The PDK used here is IHP SG13G2 with a modified .lib file: the timing, capacitance and power values were changed, while the .lef, .gds and wire RC files are unchanged. All results below are for the modified .lib, and differ from what the original PDK gives.

===== src/rtl/csa_bist_pkg.sv =====
// Shared types for the carry-select adder BIST / reconfiguration controller.
// Contents: controller state enum, per-block chain-select codes, and the
// helper that turns a block's two fault bits into its select code.
package csa_bist_pkg;

  typedef enum logic [2:0] {
    IDLE  = 3'd0,
    RUN   = 3'd1,
    DRAIN = 3'd2,
    ALLOC = 3'd3,
    DONE  = 3'd4
  } state_t;

  localparam logic [1:0] SEL_NONE = 2'b00;
  localparam logic [1:0] SEL_C0   = 2'b01;
  localparam logic [1:0] SEL_C1   = 2'b10;
  localparam logic [1:0] SEL_BOTH = 2'b11;

  // Select code replacing every faulty chain of one block with a spare.
  function automatic logic [1:0] sel_code(input logic f0, input logic f1);
    case ({f1, f0})
      2'b01:   return SEL_C0;
      2'b10:   return SEL_C1;
      2'b11:   return SEL_BOTH;
      default: return SEL_NONE;
    endcase
  endfunction

endpackage


===== src/rtl/csa_bist_golden_dly.sv =====
// Delays {valid, golden0, golden1} by LAT cycles so the expected values line
// up with the adder's res0/res1 for the same vector. LAT=0 is a pass-through.
// Ports: clk, init_n (async active-low), valid/gold0/gold1 (issue side),
//        aligned_valid/aligned0/aligned1 (compare side).
module csa_bist_golden_dly #(
  parameter int unsigned BW  = 4,
  parameter int unsigned LAT = 1
) (
  input  logic        clk,
  input  logic        init_n,
  input  logic        valid,
  input  logic [BW:0] gold0,
  input  logic [BW:0] gold1,
  output logic        aligned_valid,
  output logic [BW:0] aligned0,
  output logic [BW:0] aligned1
);

  localparam int unsigned W = 2 * (BW + 1) + 1;

  logic [W-1:0] head;
  logic [W-1:0] tail;

  assign head = {valid, gold0, gold1};

  generate
    if (LAT == 0) begin : g_pass
      assign tail = head;
    end else begin : g_pipe
      logic [W-1:0] stage [LAT];

      // Reset empties the pipe so no in-flight compare survives an abort.
      always_ff @(posedge clk or negedge init_n) begin
        if (!init_n) begin
          for (int unsigned i = 0; i < LAT; i++) stage[i] <= '0;
        end else begin
          stage[0] <= head;
          for (int unsigned i = 1; i < LAT; i++) stage[i] <= stage[i-1];
        end
      end

      assign tail = stage[LAT-1];
    end
  endgenerate

  assign {aligned_valid, aligned0, aligned1} = tail;

endmodule


===== src/rtl/csa_bist_reconfig.sv =====
// BIST and spare-chain allocator for an N-block dual-chain carry-select adder.
// Sweeps every {b,a} operand pair, compares each block's cin=0/cin=1 chain
// against a golden sum, keeps sticky per-chain fault maps, then hands out up
// to SPARES spare chains block by block.
// Ports: clk, init_n (async active-low), start; test/test_data drive the
//        adder; res0/res1 are the per-block chain results; fault0/fault1,
//        sel, fail are the results; busy/done report progress.
module csa_bist_reconfig
  import csa_bist_pkg::*;
#(
  parameter int unsigned BLOCKS = 4,
  parameter int unsigned BW     = 4,
  parameter int unsigned LAT    = 1,
  parameter int unsigned SPARES = 2
) (
  input  logic                     clk,
  input  logic                     init_n,
  input  logic                     start,
  output logic                     test,
  output logic [2*BW-1:0]          test_data,
  input  logic [BLOCKS*(BW+1)-1:0] res0,
  input  logic [BLOCKS*(BW+1)-1:0] res1,
  output logic [BLOCKS-1:0]        fault0,
  output logic [BLOCKS-1:0]        fault1,
  output logic [2*BLOCKS-1:0]      sel,
  output logic                     busy,
  output logic                     done,
  output logic                     fail
);

  localparam int unsigned TW = 2 * BW;
  localparam int unsigned RW = BW + 1;
  localparam int unsigned CW = $clog2(LAT + BLOCKS + 1);
  localparam int unsigned UW = $clog2(SPARES + 3) + 1;
  localparam logic [TW-1:0] PRE_LAST = {TW{1'b1}} - TW'(1);

  state_t state, state_nx;

  logic [CW-1:0]       cnt, cnt_nx;
  logic [UW-1:0]       used, used_nx, need;
  logic                issue, issue_nx;
  logic                test_nx, busy_nx, done_nx, fail_nx;
  logic [TW-1:0]       data_nx;
  logic [BLOCKS-1:0]   f0_nx, f1_nx, miss0, miss1;
  logic [2*BLOCKS-1:0] sel_nx;
  logic [RW-1:0]       gold0, gold1, chk0, chk1;
  logic                chk_valid;

  // Golden results of the vector currently on test_data.
  assign gold0 = RW'(test_data[BW-1:0]) + RW'(test_data[TW-1:BW]);
  assign gold1 = gold0 + RW'(1);

  csa_bist_golden_dly #(.BW(BW), .LAT(LAT)) u_dly (
    .clk           (clk),
    .init_n        (init_n),
    .valid         (issue),
    .gold0         (gold0),
    .gold1         (gold1),
    .aligned_valid (chk_valid),
    .aligned0      (chk0),
    .aligned1      (chk1)
  );

  // Per-block chain comparators, carry bit included.
  always_comb begin
    miss0 = '0;
    miss1 = '0;
    for (int unsigned b = 0; b < BLOCKS; b++) begin
      miss0[b] = chk_valid && (res0[b*RW +: RW] != chk0);
      miss1[b] = chk_valid && (res1[b*RW +: RW] != chk1);
    end
  end

  // State register.
  always_ff @(posedge clk or negedge init_n) begin
    if (!init_n) state <= IDLE;
    else         state <= state_nx;
  end

  // Next-state logic.
  always_comb begin
    state_nx = state;
    case (state)
      IDLE:    if (start) state_nx = RUN;
      RUN:     if (test_data == PRE_LAST) state_nx = DRAIN;
      DRAIN:   if (cnt == CW'(LAT)) state_nx = ALLOC;
      ALLOC:   if (cnt == CW'(BLOCKS - 1)) state_nx = DONE;
      DONE:    state_nx = IDLE;
      default: state_nx = IDLE;
    endcase
  end

  // Next values of all registered outputs and datapath state.
  always_comb begin
    test_nx  = test;
    data_nx  = test_data;
    issue_nx = 1'b0;
    cnt_nx   = cnt;
    busy_nx  = busy;
    done_nx  = 1'b0;
    f0_nx    = fault0 | miss0;
    f1_nx    = fault1 | miss1;
    sel_nx   = sel;
    fail_nx  = fail;
    used_nx  = used;
    need     = '0;
    case (state)
      IDLE: begin
        busy_nx = 1'b0;
        test_nx = 1'b0;
        if (start) begin
          test_nx  = 1'b1;
          busy_nx  = 1'b1;
          data_nx  = '0;
          issue_nx = 1'b1;
          cnt_nx   = '0;
          f0_nx    = '0;
          f1_nx    = '0;
          sel_nx   = '0;
          fail_nx  = 1'b0;
          used_nx  = '0;
        end
      end
      RUN: begin
        data_nx  = test_data + TW'(1);
        issue_nx = 1'b1;
        cnt_nx   = '0;
      end
      DRAIN: begin
        cnt_nx = cnt + CW'(1);
        if (cnt == CW'(LAT)) begin
          test_nx = 1'b0;
          data_nx = '0;
          cnt_nx  = '0;
        end
      end
      ALLOC: begin
        cnt_nx = cnt + CW'(1);
        // A block that does not fit gets no spare, but later blocks still try.
        for (int unsigned b = 0; b < BLOCKS; b++) begin
          if (cnt == CW'(b)) begin
            need = UW'(fault0[b]) + UW'(fault1[b]);
            if (used + need <= UW'(SPARES)) begin
              sel_nx[2*b +: 2] = sel_code(fault0[b], fault1[b]);
              used_nx          = used + need;
            end else begin
              sel_nx[2*b +: 2] = SEL_NONE;
              fail_nx          = 1'b1;
            end
          end
        end
      end
      DONE:    done_nx = 1'b1;
      default: ;
    endcase
  end

  // Output and datapath registers.
  always_ff @(posedge clk or negedge init_n) begin
    if (!init_n) begin
      test      <= 1'b0;
      test_data <= '0;
      issue     <= 1'b0;
      cnt       <= '0;
      busy      <= 1'b0;
      done      <= 1'b0;
      fault0    <= '0;
      fault1    <= '0;
      sel       <= '0;
      fail      <= 1'b0;
      used      <= '0;
    end else begin
      test      <= test_nx;
      test_data <= data_nx;
      issue     <= issue_nx;
      cnt       <= cnt_nx;
      busy      <= busy_nx;
      done      <= done_nx;
      fault0    <= f0_nx;
      fault1    <= f1_nx;
      sel       <= sel_nx;
      fail      <= fail_nx;
      used      <= used_nx;
    end
  end

endmodule


===== config.mk =====
export PLATFORM = ihp-sg13g2
export DESIGN_NAME = csa_bist_reconfig
export DESIGN_NICKNAME = d
export VERILOG_FILES = /design/src/rtl/csa_bist_pkg.sv /design/src/rtl/csa_bist_golden_dly.sv /design/src/rtl/csa_bist_reconfig.sv
export SDC_FILE = /design/constraint.sdc
export NUM_CORES = 1
export LEC_CHECK = 0
export BUFFER_PORTS_ARGS = -buffer_cell sg13g2_buf_2
export CORE_MARGIN = 24
export CORE_UTILIZATION = 29
export CTS_CLUSTER_DIAMETER = 80
export CTS_CLUSTER_SIZE = 7
export DETAILED_ROUTE_END_ITERATION = 8
export LIB_FILES = /design/modified/sg13g2_stdcell_typ_1p20V_25C.lib
export PLACE_DENSITY = 0.53
export REMOVE_ABC_BUFFERS = 1
export SETUP_SLACK_MARGIN = 0.2
export SYNTH_ARGS = -nofsm -noshare
export SYNTH_HDL_FRONTEND = slang
export SYNTH_SLANG_ARGS = --single-unit

===== constraint.sdc =====
create_clock -name clk -period 3.2 [get_ports clk]
set_input_delay 0.48 -clock clk [delete_from_list [all_inputs] [get_ports clk]]
set_output_delay 0.48 -clock clk [all_outputs]
set_load 0.03 [all_outputs]

===== ihp-sg13g2_excerpts/config.mk =====
# From ihp-sg13g2/config.mk (excerpt)
# The design's config.mk overrides what is set with ?=.
export DONT_USE_CELLS += \
sg13g2_lgcp_1 \
sg13g2_sighold \
sg13g2_slgcp_1 \
sg13g2_dfrbp_2
export IO_PLACER_V ?= Metal2
export IO_PLACER_H ?= Metal3
export CORE_MARGIN ?= 17.5
export PLACE_DENSITY ?= 0.65
export MIN_ROUTING_LAYER    ?= Metal2
export MAX_ROUTING_LAYER    ?= Metal5

===== ihp-sg13g2_excerpts/tech.lef =====
# From ihp-sg13g2/lef/sg13g2_tech.lef (excerpt)
LAYER Metal1
  TYPE ROUTING ;
  DIRECTION HORIZONTAL ;
  PITCH 0.42 ;
  WIDTH 0.16 ;
END Metal1
LAYER Metal2
  TYPE ROUTING ;
  DIRECTION VERTICAL ;
  PITCH 0.48 ;
  WIDTH 0.20 ;
END Metal2
LAYER Metal3
  TYPE ROUTING ;
  DIRECTION HORIZONTAL ;
  PITCH 0.42 ;
  WIDTH 0.20 ;
END Metal3
LAYER Metal4
  TYPE ROUTING ;
  DIRECTION VERTICAL ;
  PITCH 0.48 ;
  WIDTH 0.20 ;
END Metal4
LAYER Metal5
  TYPE ROUTING ;
  DIRECTION HORIZONTAL ;
  PITCH 0.42 ;
  WIDTH 0.20 ;
END Metal5
# From ihp-sg13g2/lef/sg13g2_stdcell.lef (excerpt)
SITE CoreSite
  CLASS CORE ;
  SIZE 0.48 BY 3.78 ;
END CoreSite

===== ihp-sg13g2_excerpts/setRC.tcl =====
# From ihp-sg13g2/setRC.tcl (excerpt)
# Resistance in kohm and capacitance in pF, per um of wire. Final timing uses extracted values instead.
set_layer_rc -layer Metal2 -resistance 2.53519E-03 -capacitance 1.69121E-04
set_layer_rc -layer Metal3 -resistance 1.54329E-03 -capacitance 1.82832E-04
set_layer_rc -layer Metal4 -resistance 6.31424E-04 -capacitance 1.66454E-04
set_layer_rc -layer Metal5 -resistance 6.84051E-04 -capacitance 8.57431E-05
set_wire_rc -signal -resistance 2.07259E-03 -capacitance 1.73072E-04
set_wire_rc -clock -resistance 2.48603E-03 -capacitance 1.44812E-04

===== ihp-sg13g2_excerpts/modified/cells.lib =====
/* modified .lib (not the original values) */
/* An excerpt, not the whole library; the values are the modified ones that the flow read. Cells:
   for some kinds of gate, the type with the most total area after synthesis of the first run. Some
   cells of the worst setup path after layout of the first run are included. Some of that path's
   arcs have their delay table, with only the index points near the path's slews and loads. Further
   tables are examples, with their first few index points only. Everything else is left out. */
/* /design/modified/sg13g2_stdcell_typ_1p20V_25C.lib (modified) */
library (sg13g2_stdcell_typ_1p20V_25C) {
  delay_model : table_lookup;
  capacitive_load_unit (1,pf);
  leakage_power_unit : "1pW";
  time_unit : "1ns";
  voltage_unit : "1V";
  nom_voltage : 1.2;
  power_lut_template (POWER_7x7ds1) {
    variable_1 : input_transition_time;
    variable_2 : total_output_net_capacitance;
  }
  lu_table_template (TIMING_DELAY_7x7ds1) {
    variable_1 : input_net_transition;
    variable_2 : total_output_net_capacitance;
  }
  power_lut_template (passive_POWER_7x1ds1) {
    variable_1 : input_transition_time;
  }
  cell (sg13g2_a21o_1) {
    area : 12.7008;
    cell_leakage_power : 121.888;
    pin (X) {
      direction : "output";
      function : "((A1*A2)+B1)";
      timing () {
        related_pin : "A1";
        timing_sense : positive_unate;
        timing_type : combinational;
        cell_rise (TIMING_DELAY_7x7ds1) {
          index_1 ("0.0186, 0.0966, 0.174");
          index_2 ("0.001, 0.0234");
          values ( \
            "0.0791533, 0.148431", \
            "0.11431, 0.18371", \
            "0.139226, 0.209726" \
          );
        }
      }
    }
    pin (A1) {
      direction : "input";
      capacitance : 0.002473;
    }
    pin (A2) {
      direction : "input";
      capacitance : 0.00255468;
    }
    pin (B1) {
      direction : "input";
      capacitance : 0.00239478;
    }
  }
  cell (sg13g2_and2_1) {
    area : 9.072;
    cell_leakage_power : 118.345;
    pin (X) {
      direction : "output";
      function : "(A*B)";
      timing () {
        related_pin : "A";
        timing_sense : positive_unate;
        timing_type : combinational;
        cell_rise (TIMING_DELAY_7x7ds1) {
          index_1 ("0.0186, 0.0966, 0.174");
          index_2 ("0.001, 0.0234, 0.039");
          values ( \
            "0.0590048, 0.120223, 0.159119", \
            "0.0876536, 0.149738, 0.188566", \
            "0.106454, 0.169274, 0.208303" \
          );
        }
      }
    }
    pin (A) {
      direction : "input";
      capacitance : 0.00284767;
    }
    pin (B) {
      direction : "input";
      capacitance : 0.00284045;
    }
  }
  cell (sg13g2_buf_1) {
    area : 7.2576;
    pin (X) {
      direction : "output";
      function : "A";
      timing () {
        related_pin : "A";
        timing_sense : positive_unate;
        timing_type : combinational;
        cell_rise (TIMING_DELAY_7x7ds1) {
          index_1 ("0.0186, 0.0966");
          index_2 ("0.001, 0.0234, 0.039");
          values ( \
            "0.0730603, 0.169513, 0.23357", \
            "0.121972, 0.219365, 0.283526" \
          );
        }
      }
    }
    pin (A) {
      direction : "input";
      capacitance : 0.00190125;
    }
  }
  cell (sg13g2_buf_2) {
    area : 9.072;
    pin (X) {
      direction : "output";
      function : "A";
      timing () {
        related_pin : "A";
        timing_sense : positive_unate;
        timing_type : combinational;
        cell_rise (TIMING_DELAY_7x7ds1) {
          index_1 ("0.174, 0.3294");
          index_2 ("0.001, 0.0468");
          values ( \
            "0.173068, 0.279931", \
            "0.224604, 0.337684" \
          );
        }
      }
    }
    pin (A) {
      direction : "input";
      capacitance : 0.00220018;
    }
  }
  cell (sg13g2_buf_8) {
    area : 23.5872;
    cell_leakage_power : 540.298;
    pin (X) {
      direction : "output";
      function : "A";
    }
    pin (A) {
      direction : "input";
      capacitance : 0.00719526;
    }
  }
  cell (sg13g2_dfrbpq_1) {
    area : 48.9888;
    cell_leakage_power : 234.837;
    pin (Q) {
      direction : "output";
      function : "IQ";
      timing () {
        related_pin : "CLK";
        timing_sense : non_unate;
        timing_type : rising_edge;
        cell_rise (TIMING_DELAY_7x7ds1) {
          index_1 ("0.0186, 0.0966, 0.174");
          index_2 ("0.0234, 0.039, 0.0648");
          values ( \
            "0.186107, 0.222492, 0.282863", \
            "0.21815, 0.254633, 0.314703", \
            "0.23961, 0.276084, 0.336144" \
          );
        }
      }
    }
    pin (CLK) {
      direction : "input";
      capacitance : 0.00318513;
      internal_power () {
        rise_power (passive_POWER_7x1ds1) {
          index_1 ("0.0186, 0.0966");
          values ( \
            "0.0178958, 0.01727" \
          );
        }
      }
    }
    pin (D) {
      direction : "input";
      capacitance : 0.00163256;
    }
    pin (RESET_B) {
      direction : "input";
      capacitance : 0.00584966;
    }
    ff (IQ,IQN) {
      clear : "RESET_B'";
      clocked_on : "CLK";
      next_state : "D";
    }
  }
  cell (sg13g2_inv_1) {
    area : 5.4432;
    cell_leakage_power : 38.432;
    pin (Y) {
      direction : "output";
      function : "!(A)";
      timing () {
        related_pin : "A";
        timing_sense : negative_unate;
        timing_type : combinational;
        cell_rise (TIMING_DELAY_7x7ds1) {
          index_1 ("0.0186, 0.0966");
          index_2 ("0.001, 0.0234, 0.039");
          values ( \
            "0.0306414, 0.126496, 0.190924", \
            "0.0593518, 0.189795, 0.25679" \
          );
        }
      }
    }
    pin (A) {
      direction : "input";
      capacitance : 0.00249468;
    }
  }
  cell (sg13g2_mux4_1) {
    area : 38.1024;
    cell_leakage_power : 344.082;
    pin (X) {
      direction : "output";
      function : "(A0*(!S0*!S1))+(A1*(S0*!S1))+(A2*(!S0*S1))+(A3*(S0*S1))";
      timing () {
        related_pin : "A0";
        timing_sense : positive_unate;
        timing_type : combinational;
        cell_rise (TIMING_DELAY_7x7ds1) {
          index_1 ("0.0186, 0.0966, 0.174");
          index_2 ("0.001, 0.0234");
          values ( \
            "0.114119, 0.180255", \
            "0.14147, 0.207718", \
            "0.164342, 0.231377" \
          );
        }
      }
    }
    pin (A0) {
      direction : "input";
      capacitance : 0.00322758;
    }
    pin (A1) {
      direction : "input";
      capacitance : 0.0032013;
    }
    pin (A2) {
      direction : "input";
      capacitance : 0.00322602;
    }
    pin (A3) {
      direction : "input";
      capacitance : 0.00329766;
    }
    pin (S0) {
      direction : "input";
      capacitance : 0.00956858;
    }
    pin (S1) {
      direction : "input";
      capacitance : 0.00582094;
    }
  }
  cell (sg13g2_nand2_1) {
    area : 7.2576;
    cell_leakage_power : 57.6844;
    pin (Y) {
      direction : "output";
      function : "!(A*B)";
      timing () {
        related_pin : "A";
        timing_sense : negative_unate;
        timing_type : combinational;
        cell_rise (TIMING_DELAY_7x7ds1) {
          index_1 ("0.0186, 0.0966");
          index_2 ("0.001, 0.0234, 0.039");
          values ( \
            "0.0249898, 0.0955463, 0.143106", \
            "0.0480762, 0.142464, 0.19172" \
          );
        }
      }
    }
    pin (A) {
      direction : "input";
      capacitance : 0.00337654;
    }
    pin (B) {
      direction : "input";
      capacitance : 0.0034844;
    }
  }
  cell (sg13g2_nor2_1) {
    area : 7.2576;
    cell_leakage_power : 35.6571;
    pin (Y) {
      direction : "output";
      function : "!(A+B)";
      timing () {
        related_pin : "A";
        timing_sense : negative_unate;
        timing_type : combinational;
        cell_rise (TIMING_DELAY_7x7ds1) {
          index_1 ("0.0186, 0.0966, 0.174");
          index_2 ("0.001, 0.0234");
          values ( \
            "0.0411089, 0.169459", \
            "0.0642984, 0.199959", \
            "0.0768986, 0.226572" \
          );
        }
      }
    }
    pin (A) {
      direction : "input";
      capacitance : 0.00276702;
    }
    pin (B) {
      direction : "input";
      capacitance : 0.00265634;
    }
  }
  cell (sg13g2_o21ai_1) {
    area : 9.072;
    cell_leakage_power : 97.5128;
    pin (Y) {
      direction : "output";
      function : "!((A1+A2)*B1)";
      timing () {
        related_pin : "A1";
        timing_sense : negative_unate;
        timing_type : combinational;
        cell_rise (TIMING_DELAY_7x7ds1) {
          index_1 ("0.0186, 0.0966");
          index_2 ("0.001, 0.0234, 0.039");
          values ( \
            "0.0541416, 0.181138, 0.268097", \
            "0.0772321, 0.207386, 0.294574" \
          );
        }
      }
      internal_power () {
        related_pin : "B1";
        rise_power (POWER_7x7ds1) {
          index_1 ("0.0186, 0.0966, 0.174");
          index_2 ("0.001, 0.0234, 0.039");
          values ( \
            "0.00312431, 0.00407176, 0.00405769", \
            "0.00284137, 0.00363633, 0.00370822", \
            "0.00311492, 0.00336946, 0.00362101" \
          );
        }
      }
    }
    pin (A1) {
      direction : "input";
      capacitance : 0.00286582;
    }
    pin (A2) {
      direction : "input";
      capacitance : 0.00283951;
    }
    pin (B1) {
      direction : "input";
      capacitance : 0.00272819;
    }
  }
  cell (sg13g2_or2_1) {
    area : 9.072;
    cell_leakage_power : 68.937;
    pin (X) {
      direction : "output";
      function : "(A+B)";
      timing () {
        related_pin : "A";
        timing_sense : positive_unate;
        timing_type : combinational;
        cell_rise (TIMING_DELAY_7x7ds1) {
          index_1 ("0.0186, 0.0966");
          index_2 ("0.001, 0.0234");
          values ( \
            "0.0580577, 0.126011", \
            "0.0963363, 0.164829" \
          );
        }
      }
    }
    pin (A) {
      direction : "input";
      capacitance : 0.00212313;
    }
    pin (B) {
      direction : "input";
      capacitance : 0.00197552;
    }
  }
  cell (sg13g2_xor2_1) {
    area : 14.5152;
    cell_leakage_power : 94.2567;
    pin (X) {
      direction : "output";
      function : "(A^B)";
      timing () {
        related_pin : "A";
        timing_sense : non_unate;
        timing_type : combinational;
        cell_rise (TIMING_DELAY_7x7ds1) {
          index_1 ("0.0186, 0.0966");
          index_2 ("0.001, 0.0234");
          values ( \
            "0.0698842, 0.226894", \
            "0.103934, 0.266283" \
          );
        }
      }
      internal_power () {
        related_pin : "B";
        rise_power (POWER_7x7ds1) {
          index_1 ("0.0186, 0.0966");
          index_2 ("0.001, 0.0234");
          values ( \
            "0.00786684, 0.00740331", \
            "0.00709535, 0.0070339" \
          );
        }
      }
    }
    pin (A) {
      direction : "input";
      capacitance : 0.00557291;
    }
    pin (B) {
      direction : "input";
      capacitance : 0.00498154;
    }
  }
}

Results with the modified .lib:
# The excerpt's cells in the synthesized netlist of the first run
[synth_cell_usage] cell="dfrbpq_1" n=50 total_area_um2=2449.4
[synth_cell_usage] cell="xor2_1" n=30 total_area_um2=435.5
[synth_cell_usage] cell="o21ai_1" n=39 total_area_um2=353.8
[synth_cell_usage] cell="nor2_1" n=41 total_area_um2=297.6
[synth_cell_usage] cell="buf_8" n=10 total_area_um2=235.9
[synth_cell_usage] cell="nand2_1" n=30 total_area_um2=217.7
[synth_cell_usage] cell="a21o_1" n=15 total_area_um2=190.5
[synth_cell_usage] cell="buf_2" n=11 total_area_um2=99.8
[synth_cell_usage] cell="and2_1" n=10 total_area_um2=90.7
[synth_cell_usage] cell="mux4_1" n=2 total_area_um2=76.2
[synth_cell_usage] cell="inv_1" n=10 total_area_um2=54.4
[synth_cell_usage] cell="or2_1" n=3 total_area_um2=27.2
[synth_cell_usage] cell="buf_1" n=3 total_area_um2=21.8
[synth_cell_usage] cell="other types (16)" n=125 total_area_um2=1407.5
[synth_cell_usage] cell="total" n=379 total_area_um2=5958.0

# Cell delays on the worst setup path of the routed design of the first run
# Loads are pin plus wire capacitance. Wire resistance can move a delay away from a plain table lookup.
[layout_path_start] kind="register to output" launch_clock_arrival_ns=0.2656
[layout_path_arcs] cell="dfrbpq_1" pins="CLK -> Q" edge_in_out="rise -> rise" wire_delay_in_ns=0.0000 input_slew_ns=0.0475 load_pF=0.0267 cell_delay_ns=0.2055
[layout_path_arcs] cell="buf_1" pins="A -> X" edge_in_out="rise -> rise" wire_delay_in_ns=0.0003 input_slew_ns=0.0960 load_pF=0.0323 cell_delay_ns=0.2552
[layout_path_arcs] cell="buf_2" pins="A -> X" edge_in_out="rise -> rise" wire_delay_in_ns=0.0009 input_slew_ns=0.2021 load_pF=0.0324 cell_delay_ns=0.2560
[layout_capture] arrival_ns=0.9840 required_ns=2.7200 setup_slack_ns=1.7360

Results with the modified .lib:
==> results of run 1 <==
[state kept, by name (all words and copies together), names as in the netlist]
register            count
fail                    1
test                    1
used                    4
test_data               8
fault0                  4
issue                   1
state                   3
cnt                     3
sel                     8
fault1                  4
u_dly.g_pipe.stage     11
busy                    1
done                    1
[kinds of logic after synthesis]
kind of cell,count (synthesis),synth area share [%]
xor+xnor,58,14.1
compound gates,88,15.0
buf+inv,39,8.65
mux,2,1.28
simple gates,142,19.8
flops,50,41.1
[placed cells by master, fill, tap and decap left out, types with 14 or more instances in the layout]
master / instances
dfrbpq_1: 50
buf_2: 70
nor2_1: 41
a21oi_1: 18
xnor2_1: 28
buf_1: 24
nand2_1: 30
nand3_1: 24
a21o_1: 15
xor2_1: 30
o21ai_1: 39
nor3_1: 14
[worst max-delay path, delay by kind of cell, from the launching register on]
kind,cells,cell delay (ns)
buffers and inverters,2,0.52
DFF,1,0.21
[layout make-up]
class	instances	area [um2]	share of cell area, %
multi-input combinational	290	2990	45.3
sequential	50	2450	37.1
timing repair buffer	94	809	12.2
clock buffer	15	299	4.53
inverter	10	54.4	0.824
[power breakdown]
part	internal [uW]	switching (uW)
sequential	1700	150
combinational	447	424
clock	379	166
[metal layers]
metal / wire, um / vias up / share of wire (%)
Metal1: - / 1474 / -
Metal3: 5500 / 58 / 42
Metal2: 7480 / 1304 / 57
Metal5: 6 / - / 0.045
Metal4: 212 / 4 / 1.6
[worst paths after layout]
path                                                to  depth (start not counted)
worst max-delay path                      test_data[0]                          2
worst min-delay path            u_dly.g_pipe.stage[10]                          0
worst max register to register                 used[1]                          7
worst min register to register  u_dly.g_pipe.stage[10]                          0
max in group asynchronous                     state[0]                          3
min in group asynchronous                       sel[4]                          1
[through the flow]
stage,cell area (um2),total power [uW],utilization [%],setup slack (ns),hold WS [ns]
floorplan,5500,2470,-,2.05,0.154
global placement,6310,2740,31.5,1.66,0.156
detailed placement,6310,2750,31.5,1.63,0.159
CTS,6610,3290,33.0,1.69,0.165
global route,6610,3410,33.0,1.56,0.169
finish,6610,3270,33.0,1.74,0.162
==> out/qor_table.md, run 1 <==
| Metric | Reported |
| --- | --- |
| Final Setup Violations | 0 |
| Final hold violation count | 0 |
| R2r setup slk | 1.74 ns |
| Ordered cell list for the critical path | buf_1, buf_2 |
| Global-route wire length before repair | 20.5 mm |
| Final period utilization | 45.8% |
| Leading area contributor after synthesis | dfrbpq_1 |
| Number of nets still failing antenna checks after routing | 0 |
| Half-perimeter wire length after detailed placement | 10.8 mm |
| Run status | finished clean |
| Number of placement rows | 37 |
| Area of the die | 36,600 um2 |
| Cell with the largest stage delay on the worst path | buf_1 |
| Pin count of the biggest net entering global routing | 9 |
| Number of filler instances in the final layout | 1,332 |
| Classification of the worst-slack hold path | register to register |
| Critical path start-end classification | register to primary output |
| Number of buffers created by CTS | 9 |
| Metal2 global-route usage | 12.8% |
| Proportion of synthesized chip area in sequential cells | 41.1% |
| Iteration-0 DRC count of the detailed router | 122 |
| Die height | 191 um |
| Critical Path Sink Type | primary output |
| Global placement routability congestion | 0.495 |
| Worst hold path startpoint | issue |
| Net count, final | 498 |
| Total Negative Setup Slacks | 0 ns |
| Ratio of cells with drive above 1 in the final layout | 19.4% |
| GR peak layer | Metal2 |
| Max Buffers Root-to-Sink | 2 |
| Placed instance count | 444 |
| Later-pin clock latency in the skew report | 0.27 ns |
| Starting density of the core | 29.8% |
| Vias per cell | 6.19 |
| Clock root buffer | buf_8 |
| Startpoint type of the worst setup path | register |
| Power per standard cell area | 495 nW/um2 |
| Maximum net fanout on the critical path | 7 |
| Metal4 track utilization from global routing | 0% |
| Total DRC errors in the routed layout | 0 |
| Buffer count from post-CTS setup fixing | 0 |
| Synthesized area | 5960 um2 |
| Input/output buffers | 70 |
| Global-route Metal3 utilization | 7.55% |
| Final critical-path required period | 1.46 ns |
| GRT overflow | 0 |
| Quantity of gates resized following cts | 0 |
| Post-route clock skew | 0.00728 ns |
| Final Max Slew Viols | 0 |
| GR Util All Layers | 4.95% |
| Area fraction of the dominant cell type after synthesis | 41.1% |
| Area overhead of the layout relative to synthesis | 10.9% |
| Wire length per cell after detailed routing | 28.8 um |
| Most repeated cell in the gate-level netlist after synthesis | dfrbpq_1 |
| Inserted Diodes | 0 |
| Max Cap Viol | 0 |
| Reg2reg start | used[1] |
| Maximum vdd ir drop | 4720 uV |
| Number of global-route vias before repair | 2,954 |
| Number of max-fanout violations in the final report | 0 |
| Die Span X | 191 um |
| Number of vias in the routed layout | 2,840 |
| I/O pin count | 71 |
| Total Routed Length | 13.2 mm |
| Quantity of hold-fixing buffers added after cts | 0 |
| Data arrival time of the critical path | 0.98 ns |
| Crit path required time | 2.72 ns |
| Number of unique standard cell types used by synthesis | 29 |
| Synth Warn # | 1 |
| Number of cells produced by synthesis | 379 |
| Actual slew at the worst max-slew pin | 0.406 ns |
| Initial antenna violation count | 0 |
| DRT Pass-1 Iters | 4 |
| F_max | 0.683 GHz |
| Worst max-slew margin expressed relative to the limit | 83.8% |
| Critical path origin | test_data[0] |
| Flops & latches, synth | 50 |
| # H-tree levels | 3 |
| CTS tree | built |
| Leading cell types by total area after synthesis | dfrbpq_1 (41%), xor2_1 (7.3%), xnor2_1 (6.8%) |
| Total number of clock tree sinks | 50 |
| Core region area | 20,000 um2 |
| Peak per-stage delay on the critical path | 0.26 ns |
| Tap cell instance count | 0 |
| Post-route non-filler standard cell count | 459 |
| Most common flop cell mapped by yosys | dfrbpq_1 |
| Unrepaired setup endpoints after global routing | false |
| Per-instance average area after synthesis | 15.7 um2 |
| Most numerous cell types in the synthesized netlist | dfrbpq_1 (50), nor2_1 (41), o21ai_1 (39) |
| Leakage power total | 0.491 uW |
| Post-CTS clock slew at the launch and capture registers of the worst setup and hold paths | 0.05 ns |
Note: power is estimated with default switching activity, not from simulation.
==> run 2: changes to the inputs <==
==> constraint.sdc (replaced) <==
create_clock -name clk -period 1.45 [get_ports clk]
set_input_delay 0.2175 -clock clk [delete_from_list [all_inputs] [get_ports clk]]
set_output_delay 0.2175 -clock clk [all_outputs]
set_load 0.03 [all_outputs]
Results with the modified .lib:
==> run 2 against run 1 <==
Count of clock-buffer cells in the layout unchanged. Utilization increased by 0.84 points. Die area stayed put. Cell count increased by 3.5%. Final area up 2.6%. Critical path depth increased by 5. Worst setup slack lost 1.5 ns. Critical endpoint is now fail. Highest routed layer unchanged.
==> out/qor_table.md, run 2 (same netlist as run 1, synthesis figures left out) <==
| Metric | Reported | Change |
| --- | --- | --- |
| Run status | finished clean |  |
| # H-tree levels | 3 | unchanged |
| Vias per cell | 5.94 | -4.0% |
| Pin count of the biggest net entering global routing | 9 | unchanged |
| Initial antenna violation count | 0 | unchanged |
| Post-CTS clock slew at the launch and capture registers of the worst setup and hold paths | 0.06 ns | about the same |
| Total Routed Length | 13.2 mm | +0.22% |
| Largest registers | u_dly.g_pipe.stage (11), sel (8), test_data (8) |  |
| Classification of the worst-slack hold path | register to register |  |
| Starting density of the core | 29.8% | unchanged |
| Input/output buffers | 70 | unchanged |
| Clock root buffer | buf_8 |  |
| Critical path start-end classification | register to register |  |
| Final hold violation count | 0 | unchanged |
| Number of placement rows | 37 | unchanged |
| Critical path origin | used[1] |  |
| Global placement routability congestion | 0.500 | +1.1% |
| Register containing the most flip-flops in the final layout | u_dly.g_pipe.stage |  |
| GRT overflow | 0 | unchanged |
| Global-route wire length before repair | 20.3 mm | -0.67% |
| Max Cap Viol | 0 | unchanged |
| Total Negative Setup Slacks | 0 ns | unchanged |
| Startpoint type of the worst setup path | register |  |
| Utilization after layout | 33.9% | +0.84 points |
| I/O pin count | 71 | unchanged |
| Quantity of hold-fixing buffers added after cts | 0 | unchanged |
| Leakage power total | 0.486 uW | -1.0% |
| Minimum setup slack after placement | 0.143 ns | -1.49 ns |
| Die Span X | 191 um | unchanged |
| Power per standard cell area | 1080 nW/um2 | +120% |
| Final Max Slew Viols | 0 | unchanged |
| Max Buffers Root-to-Sink | 2 | unchanged |
| Metal2 layer wirelength in the final routing | 7.57 mm | +1.1% |
| Ordered cell list for the critical path | nand3_1, a21o_1, o21ai_1, buf_2, mux4_1, nor3_1, a21o_1 |  |
| Maximum net fanout on the critical path | 7 | unchanged |
| Area overhead of the layout relative to synthesis | 13.7% |  |
| Total DRC errors in the routed layout | 0 | unchanged |
| Final period utilization | 80.5% |  |
| Number of cells traversed by the worst register-to-register path | 7 | unchanged |
| Reg2reg start | used[1] |  |
| Number of global-route vias before repair | 2,873 | -2.7% |
| Iteration-0 DRC count of the detailed router | 158 | +30% |
| Leading cell types in the layout, fill and taps excluded | buf_2 (81), dfrbpq_1 (43), nor2_1 (41), o21ai_1 (39) |  |
| CTS tree | built |  |
| DRT Pass-1 Iters | 5 | +1 |
| Area of the die | 36,600 um2 | unchanged |
| Half-perimeter wire length after detailed placement | 10.7 mm | -0.47% |
| Core region area | 20,000 um2 | unchanged |
| R2r setup slk | 0.28 ns | -1.45 ns |
| Worst max-slew margin expressed relative to the limit | 85.4% | +1.6 points |
| Actual slew at the worst max-slew pin | 0.367 ns | -0.0389 ns |
| Maximum vdd ir drop | 11,600 uV | +140% |
| Total number of clock tree sinks | 50 | unchanged |
| Final critical-path required period | 1.17 ns |  |
| Later-pin clock latency in the skew report | 0.27 ns | about the same |
| Critical Path Sink Type | register |  |
| Crit path required time | 1.63 ns | -1.09 ns |
| Metal4 wire length | 176 um | -17% |
| Number of buffers created by CTS | 9 | unchanged |
| Number of nets still failing antenna checks after routing | 0 | unchanged |
| Ratio of cells with drive above 1 in the final layout | 23.2% | +3.8 points |
| FF-to-FF End | fail |  |
| CP endpoint | fail |  |
| Final Setup Violations | 0 | unchanged |
| GR Util All Layers | 4.95% | about the same |
| Tap cell instance count | 0 | unchanged |
| Unrepaired setup endpoints after global routing | true |  |
| Commonest non-fill, non-tap cell in the layout | buf_2 |  |
| Most Frequent Cell on Critical Path | a21o_1 |  |
| Routed length on Metal3 | 5.47 mm | -0.47% |
| Peak per-stage delay on the critical path | 0.20 ns | -0.06 ns |
| Data arrival time of the critical path | 1.35 ns | +0.37 ns |
| Number of filler instances in the final layout | 1,335 | +0.23% |
| Wire length per cell after detailed routing | 27.9 um | -3.2% |
| Post-route clock skew | 0.00893 ns | +0.00166 ns |
| Cell with the largest stage delay on the worst path | buf_2 |  |
| Net count, final | 514 | +3.2% |
| Die height | 191 um | unchanged |
| Setup WS post-layout | 0.282 ns | -1.45 ns |
| Inserted Diodes | 0 | unchanged |
| Number of vias in the routed layout | 2,822 | -0.63% |
| Number of max-fanout violations in the final report | 0 | unchanged |
| Max reg flops | 11 | unchanged |
| F_max | 0.856 GHz |  |
==> run 2: worst min path at each step <==
stage	startpoint	end	cells past startpoint
after global routing	issue	u_dly.g_pipe.stage[10]	0
after global placement	issue	u_dly.g_pipe.stage[10]	0
final	issue	u_dly.g_pipe.stage[10]	0
after floorplan	issue	u_dly.g_pipe.stage[10]	0
after detailed placement	issue	u_dly.g_pipe.stage[10]	0
after CTS	issue	u_dly.g_pipe.stage[10]	0
==> run 2: routing by layer <==
layer	up-vias	share of wire, %	global-route usage (%)
Metal5	-	0.083	0
Metal1	1505	-	-
Metal4	6	1.3	0
Metal2	1260	57	13.1
Metal3	51	41	7.38
==> run 2: stage by stage <==
step / cells / total power (uW) / instance area [um2] / hold WS, ns
3_5_place_dp: 450 / 6080 / 6360 / 0.158
4_1_cts: 467 / 7330 / 6700 / 0.169
2_1_floorplan: 350 / 5440 / 5500 / 0.154
6_report: 475 / 7330 / 6770 / 0.167
3_3_place_gp: 450 / 6040 / 6360 / 0.156
5_1_grt: 475 / 7660 / 6770 / 0.175
==> run 2: layout make-up <==
type | instances | area [um2] | share of cell area, %
sequential | 50 | 2460 | 36.3
timing repair buffer | 110 | 962 | 14.2
multi-input combinational | 290 | 2990 | 44.2
inverter | 10 | 58.1 | 0.857
clock buffer | 15 | 299 | 4.42
==> run 2: worst max-delay path, delay by kind of cell (launching register included) <==
| kind | cells | cell delay, ns |
|---|---|---|
| AOI/OAI and AO/OA | 3 | 0.31 |
| and+or+nand+nor | 2 | 0.23 |
| buffers and inverters | 1 | 0.20 |
| DFF | 1 | 0.19 |
| muxes | 1 | 0.14 |
==> run 2: timing repair <==
action,CTS,global route
setup buffers,2,8
resized for setup,3,11
setup endpoints to repair,3,15
pin swaps,1,5
==> run 2: where the power goes <==
part / internal, uW / switching, uW / total (uW)
Sequential: 3780 / 323 / 4100
Combinational: 1080 / 949 / 2030
Clock: 837 / 367 / 1200
Total: 5700 / 1640 / 7330
==> run 3: changes to the inputs <==
--- a/config.mk
+++ b/config.mk
@@ -12,7 +12,7 @@
 export CTS_CLUSTER_SIZE = 7
 export DETAILED_ROUTE_END_ITERATION = 8
 export LIB_FILES = /design/modified/sg13g2_stdcell_typ_1p20V_25C.lib
-export PLACE_DENSITY = 0.53
+export PLACE_DENSITY = 0.55
 export REMOVE_ABC_BUFFERS = 1
 export SETUP_SLACK_MARGIN = 0.2
 export SYNTH_ARGS = -nofsm -noshare
==> constraint.sdc (replaced) <==
create_clock -name clk -period 1 [get_ports clk]
set_input_delay 0.15 -clock clk [delete_from_list [all_inputs] [get_ports clk]]
set_output_delay 0.15 -clock clk [all_outputs]
set_load 0.03 [all_outputs]
Results with the modified .lib:
==> run 3 against run 2 <==
Worst setup slack got worse by 0.39 ns. Largest power group unchanged. Utilization increased by 11 points. Critical path type unchanged. Non-clock buffer count increased by 106. Final area increased by 32%. Sequential power increased by 46%. Highest routed layer is now Metal4. The run now ends with setup timing unresolved.
==> out/qor_table.md, run 3 (same netlist as run 1, synthesis figures left out) <==
| Metric | Reported | Change |
| --- | --- | --- |
| Max reg flops | 11 | unchanged |
| Initial antenna violation count | 0 | unchanged |
| FF-to-FF End | used[3] |  |
| Max Cap Viol | 0 | unchanged |
| Reg2reg start | used[1] |  |
| Maximum net fanout on the critical path | 6 | -1 |
| Number of buffers created by CTS | 9 | unchanged |
| Later-pin clock latency in the skew report | 0.26 ns | about the same |
| Hold Crit Endpoint | u_dly.g_pipe.stage[10] |  |
| I/O pin count | 71 | unchanged |
| Final critical-path required period | 1.11 ns | -0.0555 ns |
| WP buf/inv | 2 | +1 |
| Largest registers | u_dly.g_pipe.stage (11), sel (8), test_data (8) |  |
| Total DRC errors in the routed layout | 0 | unchanged |
| Register containing the most flip-flops in the final layout | u_dly.g_pipe.stage |  |
| Pin count of the biggest net entering global routing | 9 | unchanged |
| DRT Pass-1 Iters | 4 | -1 |
| Total number of clock tree sinks | 50 | unchanged |
| Starting density of the core | 29.8% | unchanged |
| Number of placement rows | 37 | unchanged |
| Final Setup Violations | 22 | +22 |
| Utilization after layout | 44.6% | +11 points |
| Vias per cell | 5.59 | -5.9% |
| Clock root buffer | buf_8 |  |
| Core region area | 20,000 um2 | unchanged |
| Total Routed Length | 14.7 mm | +11% |
| Half-perimeter wire length after detailed placement | 11.2 mm | +4.6% |
| Critical Path Sink Type | register |  |
| Setup WS post-layout | -0.112 ns | -0.395 ns |
| Crit path required time | 1.17 ns | -0.46 ns |
| Critical path start-end classification | register to register |  |
| Final hold violation count | 0 | unchanged |
| R2r setup slk | -0.11 ns | -0.39 ns |
| Iteration-0 DRC count of the detailed router | 207 | +31% |
| CTS tree | built |  |
| Wire length per cell after detailed routing | 25.2 um | -9.5% |
| Run status | finished, violations left |  |
| Net count, final | 620 | +21% |
| Quantity of hold-fixing buffers added after cts | 0 | unchanged |
| Worst max-slew margin expressed relative to the limit | 87.9% | +2.6 points |
| Cell with the largest stage delay on the worst path | o21ai_1 |  |
| Data arrival time of the critical path | 1.28 ns | -0.07 ns |
| Final period utilization | 111% | +31 points |
| Peak per-stage delay on the critical path | 0.23 ns | +0.03 ns |
| Area overhead of the layout relative to synthesis | 49.6% |  |
| Total Negative Setup Slacks | -1.30 ns | -1.30 ns |
| Input/output buffers | 70 | unchanged |
| Number of global-route vias before repair | 3,322 | +16% |
| Fin Hold WS | 0.169 ns | +0.00253 ns |
| Post-route clock skew | 0.00642 ns | -0.00251 ns |
| Final Power | 12,700 uW | +73% |
| Worst hold path cell count | 0 | unchanged |
| Number of max-fanout violations in the final report | 0 | unchanged |
| Leading cell types in the layout, fill and taps excluded | buf_1 (90), buf_2 (70), buf_8 (42), o21ai_1 (39), xor2_1 (30) |  |
| Tap cell instance count | 0 | unchanged |
| Area of the die | 36,600 um2 | unchanged |
| Number of nets still failing antenna checks after routing | 0 | unchanged |
| Area of combinational cells with multiple inputs | 3130 um2 | +4.7% |
| Actual slew at the worst max-slew pin | 0.302 ns | -0.0645 ns |
| Die Span X | 191 um | unchanged |
| Maximum vdd ir drop | 20,200 uV | +75% |
| Classification of the worst-slack hold path | register to register |  |
| Area used by sequential logic in the layout | 2500 um2 | +1.4% |
| Global placement routability congestion | 0.499 | -0.20% |
| Die height | 191 um | unchanged |
| F_max | 0.899 GHz | +5.0% |
| Ordered cell list for the critical path | buf_8, o21ai_1, a22oi_1, o21ai_1, buf_1, a22oi_1, a21oi_1, nor2b_1 |  |
| Global-route wire length before repair | 22.4 mm | +10% |
| Ratio of cells with drive above 1 in the final layout | 36.0% | +13 points |
| Number of vias in the routed layout | 3,248 | +15% |
| GR Util All Layers | 5.37% | +0.42 points |
| Commonest non-fill, non-tap cell in the layout | buf_1 |  |
| Startpoint type of the worst setup path | register |  |
| Violations in the final reports | setup timing |  |
| Number of filler instances in the final layout | 1,244 | -6.8% |
| Unrepaired setup endpoints after global routing | true |  |
| # H-tree levels | 3 | unchanged |
| Power per standard cell area | 1420 nW/um2 | +31% |
| Final Max Slew Viols | 0 | unchanged |
| Kind of cell with the highest combined delay on the critical path | compound AO/OA/AOI/OAI gates |  |
| Inserted Diodes | 0 | unchanged |
| Worst hold path startpoint | issue |  |
| Leakage power total | 0.445 uW | -8.4% |
| GRT overflow | 0 | unchanged |
| Number of cells traversed by the worst register-to-register path | 8 | +1 |
| Max Buffers Root-to-Sink | 2 | unchanged |
| Post-CTS clock slew at the launch and capture registers of the worst setup and hold paths | 0.05 ns | about the same |
run 3: changes by cell type in the layout (fill, tap and decap cells not counted), moves of 3 or more:
cell	before	now
nand2_2	2	7
buf_2	81	70
buf_16	0	17
buf_1	28	90
dfrbpq_1	43	24
nor3_2	0	3
nor3_1	14	11
buf_8	10	42
dfrbpq_2	7	26
nor2_1	41	23
buf_4	6	12
nor2_2	1	19
nand2_1	30	25
run 3: what timing repair did:
item / CTS / global route
setup buffers: 27 / 13
pin swaps: 46 / 25
resized for setup: 151 / 45
setup endpoints to repair: 60 / 71
run 3: area by class of cell:
cell class	count	share of cell area, %
inverter	10	0.692
sequential	50	28.0
multi-input combinational	290	35.1
timing repair buffer	216	32.8
clock buffer	15	3.36
run 3: per-layer routing:
| layer | GRT usage, % | share of wire (%) | vias up | wire length, um |
|---|---|---|---|---|
| Metal5 | 0 | 0 | - | 0 |
| Metal4 | 0 | 1.9 | 0 | 277 |
| Metal3 | 7.75 | 39 | 57 | 5730 |
| Metal2 | 14.5 | 59 | 1468 | 8640 |
| Metal1 | - | - | 1723 | - |
run 3: where the power goes:
part / switching (uW) / internal, uW / total, uW
registers: 456 / 5540 / 6000
logic: 1710 / 3230 / 4930
clock network: 534 / 1210 / 1750
run 3: per-stage QoR:
| stage | instances | setup WS [ns] | cell area (um2) |
|---|---|---|---|
| after floorplan | 350 | -0.148 | 5500 |
| after global placement | 526 | -0.122 | 6930 |
| after global routing | 581 | -0.195 | 8920 |
| after CTS | 568 | -0.0901 | 8520 |
| after detailed placement | 526 | -0.129 | 6930 |
| final | 581 | -0.112 | 8920 |
run 3: worst max-delay path by stage:
stage               startpoint      endpoint  slack, ns  cells past startpoint
floorplan              used[0]       used[1]      -0.15                      6
global placement       used[1]       used[3]      -0.12                      8
detailed placement     used[0]       used[1]      -0.13                      6
CTS                    used[1]       used[3]      -0.09                      8
global route            cnt[2]  test_data[2]      -0.19                      7
finish                 used[1]       used[3]      -0.11                      8
